`src/rtl/rcc_eth_clk_sel_seq_if.sv`:
```
// MAC-side handshake between the ETH MAC configuration logic and the
// ETH kernel clock select sequencer.
interface rcc_eth_clk_sel_seq_if;
  logic mac_req;   // change request, level, held until mac_ack
  logic mac_fes;   // requested speed: 1 = 100M, 0 = 10M
  logic mac_epis;  // requested interface: 1 = RMII, 0 = MII
  logic mac_ack;   // one-cycle completion pulse
  logic busy;      // sequence in progress
  logic err;       // sticky settle timeout

  modport master (
    output mac_req, mac_fes, mac_epis,
    input  mac_ack, busy, err
  );

  modport slave (
    input  mac_req, mac_fes, mac_epis,
    output mac_ack, busy, err
  );
endinterface

```
`src/rtl/rcc_eth_clk_sel_seq.sv`:
```
// ETH kernel clock select sequencer.
// On a speed/interface change the ETH kernel clocks are gated, the new
// select values are applied, the RX pad clock is watched until the
// glitch-free switch has produced enough toggles, then the clocks are
// ungated and the MAC is acknowledged. A settle timeout still completes
// the sequence but leaves a sticky error flag.
module rcc_eth_clk_sel_seq #(
  parameter int GATE_CYC  = 4,
  parameter int MIN_EDGES = 3,
  parameter int TIMEOUT   = 1024
) (
  input  logic                 clk_in,
  input  logic                 rst_n,
  rcc_eth_clk_sel_seq_if.slave mac,
  input  logic                 rx_clk_tog,
  output logic                 eth_rcc_fes,
  output logic                 eth_rcc_epis_2,
  output logic                 clk_gate_hold
);

  localparam int CYC_W  = (TIMEOUT > 1) ? $clog2(TIMEOUT) : 1;
  localparam int GATE_W = $clog2(GATE_CYC + 1);
  localparam int EDGE_W = $clog2(MIN_EDGES + 1);

  localparam logic [GATE_W-1:0] GATE_LAST = GATE_W'(GATE_CYC - 1);
  localparam logic [CYC_W-1:0]  CYC_LAST  = CYC_W'(TIMEOUT - 1);
  localparam logic [EDGE_W-1:0] EDGE_TGT  = EDGE_W'(MIN_EDGES);

  typedef enum logic [2:0] {
    IDLE     = 3'd0,
    GATE_OFF = 3'd1,
    SETTLE   = 3'd2,
    GATE_ON  = 3'd3,
    ACK      = 3'd4
  } state_t;

  state_t              state_q, state_d;
  logic [GATE_W-1:0]   gate_cnt_q, gate_cnt_d;
  logic [CYC_W-1:0]    cyc_cnt_q, cyc_cnt_d;
  logic [EDGE_W-1:0]   edge_cnt_q, edge_cnt_d;
  logic [EDGE_W-1:0]   edge_inc;

  logic                fes_cap_q, epis_cap_q;
  logic                fes_q, epis_q;
  logic                hold_q, busy_q, ack_q, err_q;
  logic                rx_tog_p0;

  logic                cap_load, sel_load, err_set, err_clr;
  logic                edge_seen, req_same, settled;

  // Gating is active in every state between accepting a change and the ack.
  function automatic logic gating(input state_t s);
    return (s == GATE_OFF) || (s == SETTLE) || (s == GATE_ON);
  endfunction

  assign edge_seen = rx_clk_tog ^ rx_tog_p0;
  assign req_same  = (mac.mac_fes == fes_q) && (mac.mac_epis == epis_q);
  // Edge counter saturates at the target so it can never wrap.
  assign edge_inc  = (edge_seen && (edge_cnt_q != EDGE_TGT)) ? edge_cnt_q + 1'b1 : edge_cnt_q;
  assign settled   = (edge_inc == EDGE_TGT);

  // Previous RX toggle sample for edge detection, plus request capture.
  always_ff @(posedge clk_in) begin
    rx_tog_p0 <= rx_clk_tog;
    if (cap_load) begin
      fes_cap_q  <= mac.mac_fes;
      epis_cap_q <= mac.mac_epis;
    end
  end

  // Next-state, counter and strobe decode for the sequencer.
  always_comb begin
    state_d    = state_q;
    gate_cnt_d = gate_cnt_q;
    cyc_cnt_d  = cyc_cnt_q;
    edge_cnt_d = edge_cnt_q;
    cap_load   = 1'b0;
    sel_load   = 1'b0;
    err_set    = 1'b0;
    err_clr    = 1'b0;
    case (state_q)
      IDLE: begin
        gate_cnt_d = '0;
        cyc_cnt_d  = '0;
        edge_cnt_d = '0;
        if (mac.mac_req) begin
          err_clr = 1'b1;
          if (req_same) begin
            // Nothing to switch: acknowledge without touching the gates.
            state_d = ACK;
          end else begin
            cap_load = 1'b1;
            state_d  = GATE_OFF;
          end
        end
      end
      GATE_OFF: begin
        if (gate_cnt_q == GATE_LAST) begin
          // Clocks have been off long enough; switch selects under the gate.
          sel_load   = 1'b1;
          gate_cnt_d = '0;
          state_d    = SETTLE;
        end else begin
          gate_cnt_d = gate_cnt_q + 1'b1;
        end
      end
      SETTLE: begin
        edge_cnt_d = edge_inc;
        if (settled) begin
          // An edge on the final timeout cycle still counts as settled.
          state_d = GATE_ON;
        end else if (cyc_cnt_q == CYC_LAST) begin
          err_set = 1'b1;
          state_d = GATE_ON;
        end else begin
          cyc_cnt_d = cyc_cnt_q + 1'b1;
        end
      end
      GATE_ON: begin
        if (gate_cnt_q == GATE_LAST) begin
          gate_cnt_d = '0;
          state_d    = ACK;
        end else begin
          gate_cnt_d = gate_cnt_q + 1'b1;
        end
      end
      ACK: begin
        state_d = IDLE;
      end
      default: begin
        state_d = IDLE;
      end
    endcase
  end

  // State, counters and registered outputs; reset aborts any sequence.
  always_ff @(posedge clk_in) begin
    if (!rst_n) begin
      state_q    <= IDLE;
      gate_cnt_q <= '0;
      cyc_cnt_q  <= '0;
      edge_cnt_q <= '0;
      fes_q      <= 1'b0;
      epis_q     <= 1'b0;
      hold_q     <= 1'b0;
      busy_q     <= 1'b0;
      ack_q      <= 1'b0;
      err_q      <= 1'b0;
    end else begin
      state_q    <= state_d;
      gate_cnt_q <= gate_cnt_d;
      cyc_cnt_q  <= cyc_cnt_d;
      edge_cnt_q <= edge_cnt_d;
      // Outputs decoded from the next state so they leave the flops glitch-free.
      hold_q     <= gating(state_d);
      busy_q     <= gating(state_d);
      ack_q      <= (state_d == ACK);
      if (sel_load) begin
        fes_q  <= fes_cap_q;
        epis_q <= epis_cap_q;
      end
      if (err_clr) begin
        err_q <= 1'b0;
      end else if (err_set) begin
        err_q <= 1'b1;
      end
    end
  end

  assign eth_rcc_fes    = fes_q;
  assign eth_rcc_epis_2 = epis_q;
  assign clk_gate_hold  = hold_q;
  assign mac.busy       = busy_q;
  assign mac.mac_ack    = ack_q;
  assign mac.err        = err_q;

endmodule

```
`src/flat_wrapper.sv`:
```
// flat-port wrapper written by rule: the top's interface ports become plain ports
module rcc_eth_clk_sel_seq_flat 
#(
  parameter int GATE_CYC  = 4,
  parameter int MIN_EDGES = 3,
  parameter int TIMEOUT   = 1024
)
  (clk_in, rst_n, rx_clk_tog, eth_rcc_fes, eth_rcc_epis_2, clk_gate_hold, mac_mac_req, mac_mac_fes, mac_mac_epis, mac_mac_ack, mac_busy, mac_err);
  rcc_eth_clk_sel_seq_if mac_i ();
  input  logic clk_in;
  input  logic rst_n;
  input  logic rx_clk_tog;
  output logic eth_rcc_fes;
  output logic eth_rcc_epis_2;
  output logic clk_gate_hold;
  input wire logic [$bits(mac_i.mac_req)-1:0] mac_mac_req;
  input wire logic [$bits(mac_i.mac_fes)-1:0] mac_mac_fes;
  input wire logic [$bits(mac_i.mac_epis)-1:0] mac_mac_epis;
  output wire logic [$bits(mac_i.mac_ack)-1:0] mac_mac_ack;
  output wire logic [$bits(mac_i.busy)-1:0] mac_busy;
  output wire logic [$bits(mac_i.err)-1:0] mac_err;
  assign mac_i.mac_req = mac_mac_req;
  assign mac_i.mac_fes = mac_mac_fes;
  assign mac_i.mac_epis = mac_mac_epis;
  assign mac_mac_ack = mac_i.mac_ack;
  assign mac_busy = mac_i.busy;
  assign mac_err = mac_i.err;
  rcc_eth_clk_sel_seq #(.GATE_CYC(GATE_CYC), .MIN_EDGES(MIN_EDGES), .TIMEOUT(TIMEOUT)) u_core (.clk_in(clk_in), .rst_n(rst_n), .mac(mac_i), .rx_clk_tog(rx_clk_tog), .eth_rcc_fes(eth_rcc_fes), .eth_rcc_epis_2(eth_rcc_epis_2), .clk_gate_hold(clk_gate_hold));
endmodule
```
`config.mk`:
```
export PLATFORM = ihp-sg13g2
export DESIGN_NAME = rcc_eth_clk_sel_seq_flat
export DESIGN_NICKNAME = d
export VERILOG_FILES = /design/src/rtl/rcc_eth_clk_sel_seq_if.sv /design/src/rtl/rcc_eth_clk_sel_seq.sv /design/src/flat_wrapper.sv
export SDC_FILE = /design/constraint.sdc
export NUM_CORES = 1
export LEC_CHECK = 0
export CORE_UTILIZATION = 60
export CTS_CLUSTER_DIAMETER = 30
export DETAILED_ROUTE_END_ITERATION = 6
export DONT_BUFFER_PORTS = 1
export PLACE_DENSITY = 0.89
export SETUP_SLACK_MARGIN = 0.2
export SYNTH_ARGS = -nofsm -noshare
export SYNTH_HDL_FRONTEND = slang
export SYNTH_SLANG_ARGS = --single-unit
export TNS_END_PERCENT = 10
```
`constraint.sdc`:
```
create_clock -name clk_in -period 1.35 [get_ports clk_in]
set_input_delay 0 -clock clk_in [delete_from_list [all_inputs] [get_ports clk_in]]
set_output_delay 0 -clock clk_in [all_outputs]
set_load 0.005 [all_outputs]
```
`ihp-sg13g2_excerpts/config.mk`:
```
# Some lines of ihp-sg13g2/config.mk
# A value set with ?= is a default, which the design's own settings replace.
export DONT_USE_CELLS += \
sg13g2_lgcp_1 \
sg13g2_sighold \
sg13g2_slgcp_1 \
sg13g2_dfrbp_2
export CORE_MARGIN ?= 17.5
export PLACE_DENSITY ?= 0.65
export MIN_ROUTING_LAYER    ?= Metal2
export MAX_ROUTING_LAYER    ?= Metal5
```
`ihp-sg13g2_excerpts/tech.lef`:
```
# Some lines of ihp-sg13g2/lef/sg13g2_tech.lef
LAYER Metal1
  TYPE ROUTING ;
  DIRECTION HORIZONTAL ;
  PITCH 0.42 ;
  WIDTH 0.16 ;
END Metal1
LAYER Metal2
  TYPE ROUTING ;
  DIRECTION VERTICAL ;
  PITCH 0.48 ;
  WIDTH 0.20 ;
END Metal2
LAYER Metal3
  TYPE ROUTING ;
  DIRECTION HORIZONTAL ;
  PITCH 0.42 ;
  WIDTH 0.20 ;
END Metal3
LAYER Metal4
  TYPE ROUTING ;
  DIRECTION VERTICAL ;
  PITCH 0.48 ;
  WIDTH 0.20 ;
END Metal4
LAYER Metal5
  TYPE ROUTING ;
  DIRECTION HORIZONTAL ;
  PITCH 0.42 ;
  WIDTH 0.20 ;
END Metal5
# Some lines of ihp-sg13g2/lef/sg13g2_stdcell.lef
SITE CoreSite
  CLASS CORE ;
  SIZE 0.48 BY 3.78 ;
END CoreSite
```
`ihp-sg13g2_excerpts/setRC.tcl`:
```
# Some lines of ihp-sg13g2/setRC.tcl
# kohm/um and pF/um, for estimates until the routed wires are extracted.
set_layer_rc -layer Metal2 -resistance 2.53519E-03 -capacitance 1.69121E-04
set_layer_rc -layer Metal3 -resistance 1.54329E-03 -capacitance 1.82832E-04
set_layer_rc -layer Metal4 -resistance 6.31424E-04 -capacitance 1.66454E-04
set_layer_rc -layer Metal5 -resistance 6.84051E-04 -capacitance 8.57431E-05
set_wire_rc -signal -resistance 2.07259E-03 -capacitance 1.73072E-04
set_wire_rc -clock -resistance 2.48603E-03 -capacitance 1.44812E-04
```
`ihp-sg13g2_excerpts/cells.lib`:
```
/* Parts of the Liberty data used for synthesis and timing (excerpt, values as in the source). It
   holds, for a selection of cell families, the type with the most instances after synthesis (run
   1). Some cells of the worst setup path after layout (run 1) are included. Some of that path's
   arcs have their delay table, with only the index points near the path's slews and loads. Of an
   arc's conditions, only those that set its delay on the path are kept. Further tables are
   examples, with their first few index points only. Other cells, attributes and tables are omitted.
   */
/* ihp-sg13g2/lib/sg13g2_stdcell_typ_1p20V_25C.lib */
library (sg13g2_stdcell_typ_1p20V_25C) {
  delay_model : table_lookup;
  capacitive_load_unit (1,pf);
  leakage_power_unit : "1pW";
  time_unit : "1ns";
  voltage_unit : "1V";
  nom_temperature : 25;
  nom_voltage : 1.2;
  operating_conditions (sg13g2_stdcell_typ_1p20V_25C) {
    process : 1;
    temperature : 25;
    voltage : 1.2;
  }
  power_lut_template (POWER_7x7ds1) {
    variable_1 : input_transition_time;
    variable_2 : total_output_net_capacitance;
  }
  lu_table_template (TIMING_DELAY_7x7ds1) {
    variable_1 : input_net_transition;
    variable_2 : total_output_net_capacitance;
  }
  power_lut_template (passive_POWER_7x1ds1) {
    variable_1 : input_transition_time;
  }
  cell (sg13g2_a21oi_1) {
    area : 9.072;
    cell_leakage_power : 114.477;
    pin (Y) {
      direction : "output";
      function : "!((A1*A2)+B1)";
      max_capacitance : 0.3;
      internal_power () {
        related_pin : "B1";
        rise_power (POWER_7x7ds1) {
          index_1 ("0.0186, 0.0966");
          index_2 ("0.001, 0.0234, 0.039");
          values ( \
            "0.00220478, 0.00264468, 0.0026041", \
            "0.00214634, 0.00240001, 0.00244723" \
          );
        }
      }
    }
    pin (A1) {
      direction : "input";
      capacitance : 0.00301392;
      rise_capacitance : 0.00298592;
      fall_capacitance : 0.00304192;
    }
    pin (A2) {
      direction : "input";
      capacitance : 0.00304949;
      rise_capacitance : 0.00309582;
      fall_capacitance : 0.00300316;
    }
    pin (B1) {
      direction : "input";
      capacitance : 0.00287829;
      rise_capacitance : 0.0029488;
      fall_capacitance : 0.00280779;
    }
  }
  cell (sg13g2_a22oi_1) {
    area : 10.8486;
    pin (Y) {
      direction : "output";
      function : "!((A1*A2)+(B1*B2))";
      max_capacitance : 0.3;
      timing () {
        related_pin : "B1";
        timing_sense : negative_unate;
        timing_type : combinational;
        when : "(A1 * !A2)";
        cell_fall (TIMING_DELAY_7x7ds1) {
          index_1 ("0.0966, 0.174");
          index_2 ("0.001, 0.0234");
          values ( \
            "0.0650739, 0.169775", \
            "0.0807496, 0.201356" \
          );
        }
      }
    }
    pin (A1) {
      direction : "input";
      capacitance : 0.00310361;
      rise_capacitance : 0.00308057;
      fall_capacitance : 0.00312665;
    }
    pin (A2) {
      direction : "input";
      capacitance : 0.00309569;
      rise_capacitance : 0.00314706;
      fall_capacitance : 0.00304433;
    }
    pin (B1) {
      direction : "input";
      capacitance : 0.00303787;
      rise_capacitance : 0.00317505;
      fall_capacitance : 0.0029007;
    }
    pin (B2) {
      direction : "input";
      capacitance : 0.00301539;
      rise_capacitance : 0.00307879;
      fall_capacitance : 0.002952;
    }
  }
  cell (sg13g2_dfrbpq_1) {
    area : 48.9888;
    cell_leakage_power : 510.516;
    pin (Q) {
      direction : "output";
      function : "IQ";
      max_capacitance : 0.3;
      timing () {
        related_pin : "CLK";
        timing_sense : non_unate;
        timing_type : rising_edge;
        cell_fall (TIMING_DELAY_7x7ds1) {
          index_1 ("0.0186, 0.0966");
          index_2 ("0.0234, 0.039");
          values ( \
            "0.209118, 0.243731", \
            "0.246853, 0.281603" \
          );
        }
      }
    }
    pin (CLK) {
      direction : "input";
      capacitance : 0.00276968;
      rise_capacitance : 0.00296935;
      fall_capacitance : 0.00253673;
      internal_power () {
        rise_power (passive_POWER_7x1ds1) {
          index_1 ("0.0186, 0.0966, 0.174");
          values ( \
            "0.0110468, 0.0106605, 0.0106869" \
          );
        }
      }
    }
    pin (D) {
      direction : "input";
      capacitance : 0.00141962;
      rise_capacitance : 0.00140953;
      fall_capacitance : 0.00142972;
    }
    pin (RESET_B) {
      direction : "input";
      capacitance : 0.00508666;
      rise_capacitance : 0.00509659;
      fall_capacitance : 0.00507838;
    }
    ff (IQ,IQN) {
      clear : "RESET_B'";
      clocked_on : "CLK";
      next_state : "D";
    }
  }
  cell (sg13g2_nand2_1) {
    area : 7.2576;
    cell_leakage_power : 81.2456;
    pin (Y) {
      direction : "output";
      function : "!(A*B)";
      max_capacitance : 0.3;
      timing () {
        related_pin : "B";
        timing_sense : negative_unate;
        timing_type : combinational;
        cell_fall (TIMING_DELAY_7x7ds1) {
          index_1 ("0.0186, 0.0966");
          index_2 ("0.001, 0.0234, 0.039");
          values ( \
            "0.0350609, 0.128175, 0.191859", \
            "0.0596944, 0.16506, 0.229528" \
          );
        }
      }
    }
    pin (A) {
      direction : "input";
      capacitance : 0.00288593;
      rise_capacitance : 0.00292764;
      fall_capacitance : 0.00284422;
    }
    pin (B) {
      direction : "input";
      capacitance : 0.00297812;
      rise_capacitance : 0.00309603;
      fall_capacitance : 0.0028602;
    }
  }
  cell (sg13g2_nor2_1) {
    area : 7.2576;
    cell_leakage_power : 82.9235;
    pin (Y) {
      direction : "output";
      function : "!(A+B)";
      max_capacitance : 0.3;
    }
    pin (A) {
      direction : "input";
      capacitance : 0.00304068;
      rise_capacitance : 0.00301218;
      fall_capacitance : 0.00306918;
    }
    pin (B) {
      direction : "input";
      capacitance : 0.00291906;
      rise_capacitance : 0.00299277;
      fall_capacitance : 0.00284534;
    }
  }
  cell (sg13g2_nor2_2) {
    area : 10.8864;
    pin (Y) {
      direction : "output";
      function : "!(A+B)";
      max_capacitance : 0.3;
      timing () {
        related_pin : "B";
        timing_sense : negative_unate;
        timing_type : combinational;
        cell_rise (TIMING_DELAY_7x7ds1) {
          index_1 ("0.0186, 0.0966, 0.174, 0.3294");
          index_2 ("0.001, 0.0234");
          values ( \
            "0.0310609, 0.0993172", \
            "0.0515849, 0.133242", \
            "0.062146, 0.161613", \
            "0.0767924, 0.204997" \
          );
        }
      }
    }
    pin (A) {
      direction : "input";
      capacitance : 0.00580332;
      rise_capacitance : 0.0057576;
      fall_capacitance : 0.00584904;
    }
    pin (B) {
      direction : "input";
      capacitance : 0.00560432;
      rise_capacitance : 0.00575112;
      fall_capacitance : 0.00545751;
    }
  }
}
```
Cells and area after synthesis (run 1), for the excerpt's cell types
cells by type
  cell                           number  area of all instances (um2)
  dfrbpq_1                       25      1,224.7
  a21oi_1                        20      181.4
  nand2_1                        16      116.1
  nor2_1                         14      101.6
  a22oi_1                        3       32.5
  nor2_2                         1       10.9
  types not in the excerpt (25)  80      809.2
  all cells                      159     2,476.5

Cell delays on the worst setup path of the routed design (run 1)
Extracted parasitics: loads include the wires, and delays are computed at the effective capacitance, not at the whole load.

start of the path
  path type = register -> register
  launch clock arrival = 0.2044 ns

arcs
  cell      arc     edge in and out  wire delay to the input (ns)  input slew (ns)  fanout  load capacitance (pF)  cell delay (ns)
  dfrbpq_1  CLK->Q  rise->fall       0.0000                        0.0741           8       0.0344                 0.2603
  nor2_2    B->Y    fall->rise       0.0002                        0.1109           2       0.0098                 0.0867
  buf_1     A->X    rise->rise       0.0001                        0.0703           3       0.0128                 0.1065
  buf_1     A->X    rise->rise       0.0001                        0.0612           3       0.0189                 0.1204
  nand2_1   B->Y    rise->fall       0.0004                        0.0849           3       0.0145                 0.1184
  nor3_1    C->Y    fall->rise       0.0002                        0.1104           1       0.0049                 0.1192
  a22oi_1   B1->Y   rise->fall       0.0001                        0.1102           1       0.0042                 0.0833
  a21oi_1   A1->Y   fall->rise       0.0000                        0.0633           1       0.0021                 0.0682

end of the path
  data arrival time = 1.1686 ns
  required time = 1.4330 ns
  path slack = 0.2644 ns

==> results.tsv, run 1 <==
stage	metric	value	unit
final_layout	NumNets Final	204	
yosys	register area share after synthesis	49.45	%
clock_tree	worst skew pair latency	200	ps
timing	Tmin final	1086	ps
routing	routed vias/inst	6.040	
job	max-cap violations	0	
global_routing	largest net degree at the start of global routing	9	
floorplan	Tapcells	0	
routing	routed wl Metal3	1.608	mm
worst_setup_path	Crit path largest cell delay	260	ps
yosys	Synth area leaders	dfrbpq_1, a21oi_1, nand2_1	
placed_design	Post-DP Area	2616	um2
clock_tree	total CTS buffers	5	
placed_design	IO Port Bufs	0	
timing	# setup viols final	0	
final_layout	share of cells above drive strength 1	6.533	%
yosys	count leader, synth	dfrbpq_1	
timing	Worst Skew	10.74	ps
yosys	Gate Count Post-Synth	159	
clock_tree	CTS H-tree depth	2	
worst_setup_path	most frequent CP cell	buf_1	
worst_setup_path	crit path launch type	flop	
worst_setup_path	Setup Crit Path Kind	flop to flop	
pwr	internal power	1.133	mW
outcome	status	completed	
min_path	Hold Crit Class	input port to flop	
timing	Slew Limit Fails	0	
timing	crit share post-route	80.41	%
routing	DR WL Metal4	291	um
final_layout	Inserted Diodes	0	
timing	max-fanout violation count	0	
global_routing	gr usage total	6.373	%
pwr	Combinational Power Share	6.1	%
yosys	post-synthesis cell type count	31	
placed_design	placed wire-length estimate	3.105	mm
placed_design	RePlAce Congestion	0.4638	
routing	detail-routed net length per standard cell	19.95	um
clock_tree	Clock Path Buffers	2	
floorplan	die height	99.25	um
floorplan	die area	9850	um2
clock_tree	CTS root buf	buf_2	
worst_setup_path	slowest cell on the critical path	dfrbpq_1	
timing	FMAX	0.9212	GHz
yosys	Commonest cells post-synth	dfrbpq_1, a21oi_1, nand2_1, nor2_1, inv_1	
pwr	Switch Pwr	0.2119	mW
clock_tree	clock sink total	25	
timing	RSZ-0062 raised after global routing	true	
global_routing	initial antenna violation count	0	
floorplan	Die Wd	99.25	um
worst_setup_path	Crit path required time	1430	ps
placed_design	Placed Cells incl. Taps	183	
pwr	static leakage	82.59	nW
worst_setup_path	CP cell instances	nor2_2 > buf_1 > buf_1 > nand2_1 > nor3_1 > a22oi_1 > a21oi_1	
yosys	Yosys Warn Count	1	
pwr	Seq pwr share	76.7	%
final_layout	Layout Cells excl Fill	199	
timing	Hold Violations, Final	0	
yosys	largest area contributor in the netlist	dfrbpq_1	
global_routing	vias in the first global route	1179	
floorplan	Core ar.	3861	um2
timing	relative slew slack	90.82	%
routing	Metal2 wire length	2.071	mm
worst_setup_path	delay-heaviest family, CP	simple AND/OR/NAND/NOR gates	
worst_setup_path	Setup crit end kind	flop	
floorplan	FP Rows	16	
yosys	most used flip-flop cell after synthesis	dfrbpq_1	
routing	Post-DRT Antenna Nets	0	
yosys	post-synth top area share	49.45	%
global_routing	total grt overflow	0	
routing	Routed WL	3.971	mm
floorplan	starting density of the core	64.14	%
pwr	switching share of power	15.75	%
pwr	PwrDens	483.7	nW/um2
clock_tree	clock slew at the register clock pins of the worst setup and hold paths	70	ps
yosys	register bit total from synthesis	25	
pwr	Clk pwr share	17.2	%
worst_setup_path	CP arrival	1170	ps
yosys	Avg Inst Size Synth	15.58	um2
floorplan	IO Pins	12	
routing	via count	1202	
worst_setup_path	Buf/Inv on CP	2	
routing	DR iter-0 viols	190	
routing	drt first pass iters	4	
global_routing	first-pass GRT wire length	6.681	mm
worst_setup_path	critical path fanouts, max	8	
clock_tree	CTS tree	built	
timing	Final TNS setup	0	ps
routing	DRC violations left	0	
yosys	mapped cell area	2477	um2
final_layout	FILL cells	165	
timing	Slew @ Worst Pin	230.1	ps
final_layout	Final Cell Area	2781	um2
final_layout	Syn-to-layout area delta	12.31	%
pwr	Peak VDD IR	5.554	mV
-- through the flow --
stage | power [mW] | setup slack (ps) | hold slack [ps] | util [%]
after floorplan | 1.103 | 386.2 | 32.23 | -
after global placement | 1.113 | 314.7 | 32.95 | 67.76
after detailed placement | 1.118 | 219.7 | 32.97 | 67.76
after CTS | 1.349 | 251.7 | 21.06 | 71.43
after global routing | 1.389 | 185.8 | 23.80 | 72.04
final | 1.345 | 264.4 | 29.63 | 72.04
-- layout by cell type, fill, tap and decap left out, types with 3 or more instances in the layout --
cell type,count
buf_2,5
or2_1,3
nand2b_1,4
buf_1,9
tiehi,25
o21ai_1,11
mux2_1,3
dfrbpq_1,23
a21oi_1,19
and2_1,5
nand3_1,9
dlygate4sd3_1,4
nor2_1,14
inv_1,15
nand4_1,5
a22oi_1,3
nor3_1,7
nand2_1,16
-- worst register-to-register path, stage delays in order (launching register included) --
cell and delay (ps):
dfrbpq_1 260, nor2_2 90, buf_1 110, buf_1 120, nand2_1 120, nor3_1 120
a22oi_1 80, a21oi_1 70
-- power by group through the flow --
stage	clock network, mW	logic (mW)	registers, mW
after global routing	0.267	0.0915	1.03
after floorplan	0	0.0558	1.05
after global placement	0	0.0628	1.05
after detailed placement	0	0.0656	1.05
final	0.231	0.0818	1.03
after CTS	0.240	0.0778	1.03
-- area by class of cell --
class / instances / area, um2 / share of cell area, %
Timing Repair Buffer: 13 / 130.6 / 4.697
Multi-Input combinational cell: 116 / 1114 / 40.05
Tie cell: 25 / 181.4 / 6.523
Clock buffer: 5 / 45.36 / 1.631
Inverter: 12 / 65.32 / 2.348
Sequential cell: 25 / 1228 / 44.16
Clock inverter: 3 / 16.33 / 0.5871
-- per-layer routing --
| layer | up-vias | part of all wire (%) | track usage, % |
|---|---|---|---|
| Metal1 | 620 | - | - |
| Metal2 | 528 | 52 | 17.23 |
| Metal3 | 54 | 40 | 9.042 |
| Metal4 | 0 | 7.3 | 0.3049 |
| Metal5 | - | 0 | 0 |
-- state kept, by name, summed over array words and instances, names as in the netlist --
register	cells
u_core.clk_gate_hold	1
u_core.cyc_cnt_q	10
u_core.edge_cnt_q	2
u_core.epis_cap_q	1
u_core.eth_rcc_epis_2	1
u_core.eth_rcc_fes	1
u_core.fes_cap_q	1
u_core.gate_cnt_q	3
u_core.mac.err	1
u_core.rx_tog_p0	1
u_core.state_q	3
-- what timing repair did --
| item | CTS | global route |
|---|---|---|
| hold buffers | 4 | 0 |
| setup buffers | 2 | 2 |
| endpoints found under the setup margin | 1 | 11 |
| endpoints found under the hold margin | 19 | 0 |
| resized for setup | 0 | 3 |
| pin swaps | 1 | 5 |
-- worst paths after layout --
path         slack [ps]  cells after the start                    to                  from
min reg2reg         300                      2  u_core.edge_cnt_q[1]  u_core.edge_cnt_q[1]
max                 260                      7   u_core.cyc_cnt_q[2]     u_core.state_q[0]
min                  30                      4     u_core.state_q[0]           mac_mac_req
max reg2reg         260                      7   u_core.cyc_cnt_q[2]     u_core.state_q[0]
-- cells by family (layout without fill, tap and decap cells) --
| kind of cell | after synthesis | count (layout) | synth area share (%) |
|---|---|---|---|
| AOI/OAI and AO/OA | 37 | 37 | 14.36 |
| and+or+nand+nor | 72 | 72 | 25.86 |
| DFF | 25 | 25 | 49.45 |
| xor gates and xnor gates | 4 | 4 | 2.344 |
| muxes | 3 | 3 | 2.198 |
| buffers and inverters | 17 | 33 | 5.495 |
| other | 1 | 25 | 0.2931 |
Power figures use the tool's default switching activity.
==> run 2, diff against run 1 <==
- clock period: 1.35 -> 1.15 ns (I/O delays scaled with it)
==> run 2 against run 1 <==
  * Critical path type unchanged
  * Register-to-register slack got worse by 160 ps
  * Via count is 4.6% higher
  * Die area unchanged
  * The run now ends with negative hold slack unresolved
  * Wire length up 7.9%
  * Clock power up 19%
  * Flip-flop and latch count unchanged
  * Worst hold slack got worse by 150 ps
  * Largest power group unchanged
==> results.tsv, run 2 (same netlist as run 1, synthesis figures left out) <==
stage	metric	value	unit
final_layout	Layout Cells excl Fill	208	
worst_setup_path	Setup Crit Path Kind	flop to flop	
timing	Tmin final	1043	ps
min_path	Hold Crit Class	input port to flop	
floorplan	FP Rows	16	
global_routing	first-pass GRT wire length	7.236	mm
worst_setup_path	crit path launch type	flop	
final_layout	NumNets Final	213	
clock_tree	worst skew pair latency	200	ps
timing	Slew @ Worst Pin	190.6	ps
floorplan	die area	9850	um2
clock_tree	clock sink total	25	
timing	RSZ-0062 raised after global routing	true	
final_layout	share of cells above drive strength 1	12.02	%
placed_design	RePlAce Congestion	0.4628	
timing	crit share post-route	90.73	%
floorplan	die height	99.25	um
pwr	PwrDens	547.7	nW/um2
floorplan	IO Pins	12	
min_path	worst hold path endpoint	u_core.mac.err	
routing	detail-routed net length per standard cell	20.61	um
outcome	status	finished with violations	
worst_setup_path	Crit path required time	1240	ps
worst_setup_path	r2r startpoint	u_core.cyc_cnt_q[0]	
clock_tree	hold buffers post-CTS	6	
timing	Final TNS setup	0	ps
worst_setup_path	slowest cell on the critical path	dfrbpq_2	
floorplan	Tapcells	0	
global_routing	initial antenna violation count	0	
worst_setup_path	critical path fanouts, max	6	
final_layout	biggest regs	u_core.cyc_cnt_q (10), u_core.gate_cnt_q (3), u_core.state_q (3)	
placed_design	Setup WS pre-CTS	79.11	ps
clock_tree	Clock Path Buffers	2	
timing	relative slew slack	92.40	%
routing	DR WL Metal4	229	um
timing	Hold Violations, Final	10	
placed_design	IO Port Bufs	0	
clock_tree	clock slew at the register clock pins of the worst setup and hold paths	70	ps
pwr	static leakage	77.54	nW
worst_setup_path	Setup crit end kind	flop	
worst_setup_path	most frequent CP cell	nand3_1	
floorplan	Die Wd	99.25	um
worst_setup_path	R2R cell count	6	
worst_setup_path	CP arrival	1130	ps
timing	final setup margin	106.6	ps
final_layout	Inserted Diodes	0	
clock_tree	CTS root buf	buf_2	
timing	Worst Skew	9.891	ps
final_layout	Top reg by flops	u_core.cyc_cnt_q	
routing	drt first pass iters	4	
min_path	Hold Crit Depth	1	
worst_setup_path	R2R setup slack	110	ps
global_routing	vias in the first global route	1212	
pwr	Peak VDD IR	4.266	mV
worst_setup_path	CP cell instances	and4_2 > nand3_1 > buf_1 > nand3_1 > a221oi_1 > nor2_1	
worst_setup_path	Crit path largest cell delay	230	ps
final_layout	max reg flops	10	
clock_tree	CTS tree	built	
timing	Slew Limit Fails	0	
floorplan	Core ar.	3861	um2
outcome	violated checks	negative hold slack	
placed_design	placed wire-length estimate	3.065	mm
global_routing	total grt overflow	0	
global_routing	largest net degree at the start of global routing	9	
clock_tree	total CTS buffers	5	
routing	DRC violations left	0	
routing	Routed WL	4.286	mm
routing	routed vias/inst	6.043	
global_routing	gr usage total	6.658	%
routing	Metal2 wire length	2.302	mm
timing	FMAX	0.9584	GHz
timing	Hold WS	-117.0	ps
final_layout	leading cell types in the layout, fill and taps excluded	tiehi, a21oi_1, dfrbpq_1, nand2_1, inv_1	
timing	# setup viols final	0	
final_layout	Syn-to-layout area delta	16.85	%
worst_setup_path	Reg2Reg Capture Point	u_core.cyc_cnt_q[1]	
pwr	Tot Pwr	1.585	mW
routing	Post-DRT Antenna Nets	0	
routing	DR iter-0 viols	156	
min_path	Hold Crit Start	rst_n	
routing	via count	1257	
timing	max-fanout violation count	0	
placed_design	Placed Cells incl. Taps	183	
routing	routed wl Metal3	1.755	mm
job	max-cap violations	0	
final_layout	most common cell after layout, fill and taps aside	tiehi	
clock_tree	CTS H-tree depth	2	
floorplan	starting density of the core	64.14	%
-- run 2: how the worst max path moves through the flow --
stage / startpoint / to / depth (start not counted)
5_1_grt: u_core.cyc_cnt_q[4] / u_core.mac.err / 5
3_3_place_gp: u_core.state_q[0] / u_core.mac.err / 5
4_1_cts: u_core.rx_tog_p0 / u_core.cyc_cnt_q[7] / 5
2_1_floorplan: u_core.state_q[0] / u_core.mac.err / 5
6_report: u_core.cyc_cnt_q[0] / u_core.cyc_cnt_q[1] / 6
3_5_place_dp: u_core.state_q[0] / u_core.mac.err / 5
-- run 2: layout make-up --
class | count | area [um2]
fill | 158 | 967.1
multi-input combinational | 116 | 1127
clock inverter | 3 | 16.33
sequential | 25 | 1239
clock buffer | 5 | 45.36
tie | 25 | 181.4
timing repair buffer | 22 | 219.5
inverter | 12 | 65.32
-- run 2: what timing repair did --
item,CTS,global route
setup endpoints to repair,17,18
pin swaps,6,3
setup buffers,10,1
resized for setup,10,4
cloned,0,0
endpoints found under the hold margin,18,10
-- run 2: layer usage --
| layer | vias to the layer above | track usage (%) | share of wire [%] |
|---|---|---|---|
| Metal5 | - | 0 | 0 |
| Metal4 | 0 | 0.1016 | 5.3 |
| Metal3 | 41 | 9.309 | 41 |
| Metal2 | 577 | 18.39 | 54 |
| Metal1 | 639 | - | - |
-- run 2: per-stage QoR --
stage               instance area [um2]  utilization, %
floorplan                          2651               -
global placement                   2618           67.81
detailed placement                 2618           67.81
CTS                                2874           74.44
global route                       2894           74.95
finish                             2894           74.95
-- run 2: worst max-delay path: cells and delay by family (launching register included) --
kind / cells / cell delay, ps
compound gates: 1 / 70
buf+inv: 1 / 120
flops: 1 / 230
simple gates: 4 / 500
-- run 2: power breakdown --
part,internal (mW),total [mW],switching (mW)
combinational,0.0431,0.0975,0.0543
clock,0.0953,0.276,0.181
sequential,1.20,1.21,0.0142
==> run 3, diff against run 2 <==
- clock period: 1.15 -> 1.29 ns (I/O delays scaled with it)
==> run 3 against run 2 <==
  * The run now ends clean
  * Largest power group unchanged
  * Wire length decreased by 4.5%
  * Clock skew about the same
  * Highest routed layer unchanged
  * Via count is 1.9% lower
==> results.tsv, run 3 (same netlist as run 1, synthesis figures left out) <==
stage	metric	value	unit
outcome	status	completed	
timing	Hold Violations, Final	0	
clock_tree	clock slew at the register clock pins of the worst setup and hold paths	70	ps
global_routing	total grt overflow	0	
worst_setup_path	Crit path required time	1370	ps
final_layout	leading cell types in the layout, fill and taps excluded	tiehi, dfrbpq_1, a21oi_1, nand2_1, inv_1	
min_path	Hold Crit Class	input port to flop	
routing	Post-DRT Antenna Nets	0	
worst_setup_path	CP cell instances	buf_1 > or2_2 > o21ai_1 > inv_1 > nand3_1 > o21ai_1	
global_routing	busiest grt layer	Metal2	
timing	relative slew slack	92.39	%
routing	DRC violations left	0	
global_routing	gr usage total	6.121	%
worst_setup_path	Setup Crit Path Kind	flop to flop	
timing	Slew @ Worst Pin	190.8	ps
final_layout	biggest regs	u_core.cyc_cnt_q (10), u_core.gate_cnt_q (3), u_core.state_q (3)	
timing	RSZ-0062 raised after global routing	true	
timing	Tmin final	1076	ps
timing	FMAX	0.9296	GHz
pwr	Tot Pwr	1.412	mW
worst_setup_path	Setup crit end kind	flop	
timing	Final TNS setup	0	ps
clock_tree	clock sink total	25	
pwr	Peak VDD IR	3.186	mV
global_routing	Metal3 usage	8.585	%
floorplan	die height	99.25	um
worst_setup_path	critical path fanouts, max	7	
clock_tree	total CTS buffers	5	
worst_setup_path	slowest cell on the critical path	dfrbpq_1	
timing	# setup viols final	0	
final_layout	Inserted Diodes	0	
final_layout	FILL cells	162	
routing	detail-routed net length per standard cell	20.07	um
min_path	Hold Crit Start	mac_mac_req	
pwr	PwrDens	499.1	nW/um2
clock_tree	Clock Path Buffers	2	
final_layout	final core occ	73.26	%
final_layout	Syn-to-layout area delta	14.21	%
global_routing	Metal4 Use GR	0.3049	%
timing	crit share post-route	83.39	%
pwr	static leakage	79.43	nW
placed_design	Setup WS pre-CTS	234.8	ps
floorplan	Core ar.	3861	um2
final_layout	NumNets Final	209	
timing	Slew Limit Fails	0	
global_routing	first-pass GRT wire length	6.660	mm
job	max-cap violations	0	
routing	routed vias/inst	6.044	
floorplan	Die Wd	99.25	um
worst_setup_path	r2r startpoint	u_core.state_q[0]	
final_layout	Top reg by flops	u_core.cyc_cnt_q	
clock_tree	CTS tree	built	
final_layout	share of cells above drive strength 1	8.333	%
floorplan	IO Pins	12	
global_routing	vias in the first global route	1206	
clock_tree	worst skew pair latency	200	ps
worst_setup_path	most frequent CP cell	o21ai_1	
final_layout	max reg flops	10	
routing	drt first pass iters	4	
worst_setup_path	Crit path largest cell delay	210	ps
timing	Worst Skew	9.522	ps
global_routing	largest net degree at the start of global routing	9	
worst_setup_path	CP arrival	1160	ps
floorplan	FP Rows	16	
timing	final setup margin	214.2	ps
routing	DR iter-0 viols	143	
floorplan	Tapcells	0	
global_routing	initial antenna violation count	0	
global_routing	Metal2 Track Usage GR	16.67	%
floorplan	starting density of the core	64.14	%
clock_tree	CTS H-tree depth	2	
placed_design	Post-DP Area	2633	um2
worst_setup_path	crit path launch type	flop	
floorplan	die area	9850	um2
final_layout	most common cell after layout, fill and taps aside	tiehi	
clock_tree	CTS root buf	buf_2	
placed_design	placed wire-length estimate	3.179	mm
placed_design	Placed Cells incl. Taps	185	
placed_design	IO Port Bufs	0	
final_layout	Layout Cells excl Fill	204	
routing	Routed WL	4.094	mm
final_layout	Final Cell Area	2829	um2
routing	via count	1233	
placed_design	RePlAce Congestion	0.4620	
timing	max-fanout violation count	0	
worst_setup_path	CP Launch Point	u_core.state_q[0]	
timing	Hold WS	27.97	ps
## run 3: cell count changes in the layout (fill, tap and decap cells not counted), sizes merged
| cell | change |
|---|---|
| dlygate4sd3 | -2 |
| buf | -2 |
## run 3: critical path, delay by kind of cell, from the launching register on
family / cells / cell delay (ps)
AOI/OAI and AO/OA: 2 / 260
DFF: 1 / 210
buffers and inverters: 2 / 220
and+or+nand+nor: 2 / 270
## run 3: metal layers
metal   wire length, um  share of wire, %
Metal4              238               5.8
Metal3             1669                41
Metal2             2186                53
Metal5                0                 0
## run 3: report_power, final
group	switching, mW	internal (mW)
clock	0.154	0.0849
sequential	0.0115	1.07
combinational	0.0559	0.0383
total	0.222	1.19
## run 3: final cells by class
| cell class | instances | area (um2) | share of cell area (%) |
|---|---|---|---|
| sequential | 25 | 1230 | 43.49 |
| multi-input combinational | 116 | 1119 | 39.58 |
| clock buffer | 5 | 45.36 | 1.604 |
| clock inverter | 3 | 16.33 | 0.5773 |
| inverter | 12 | 65.32 | 2.309 |
| tie | 25 | 181.4 | 6.414 |
| timing repair buffer | 18 | 170.6 | 6.030 |
## run 3: final timing paths
check                                       endpoint  cells after the start  slack, ps
worst max-delay path             u_core.cyc_cnt_q[6]                      6        210
worst min-delay path               u_core.state_q[0]                      4         30
worst max register to register   u_core.cyc_cnt_q[6]                      6        210
worst min register to register  u_core.edge_cnt_q[1]                      2        300
## run 3: repair_timing
item | 4_1_cts | 5_1_grt
resized for setup | 0 | 6
gates cloned | 0 | 0
setup buffers | 2 | 5
hold buffers | 4 | 0
hold endpoints to repair | 18 | 0
endpoints found under the setup margin | 2 | 16
pin swaps | 1 | 5
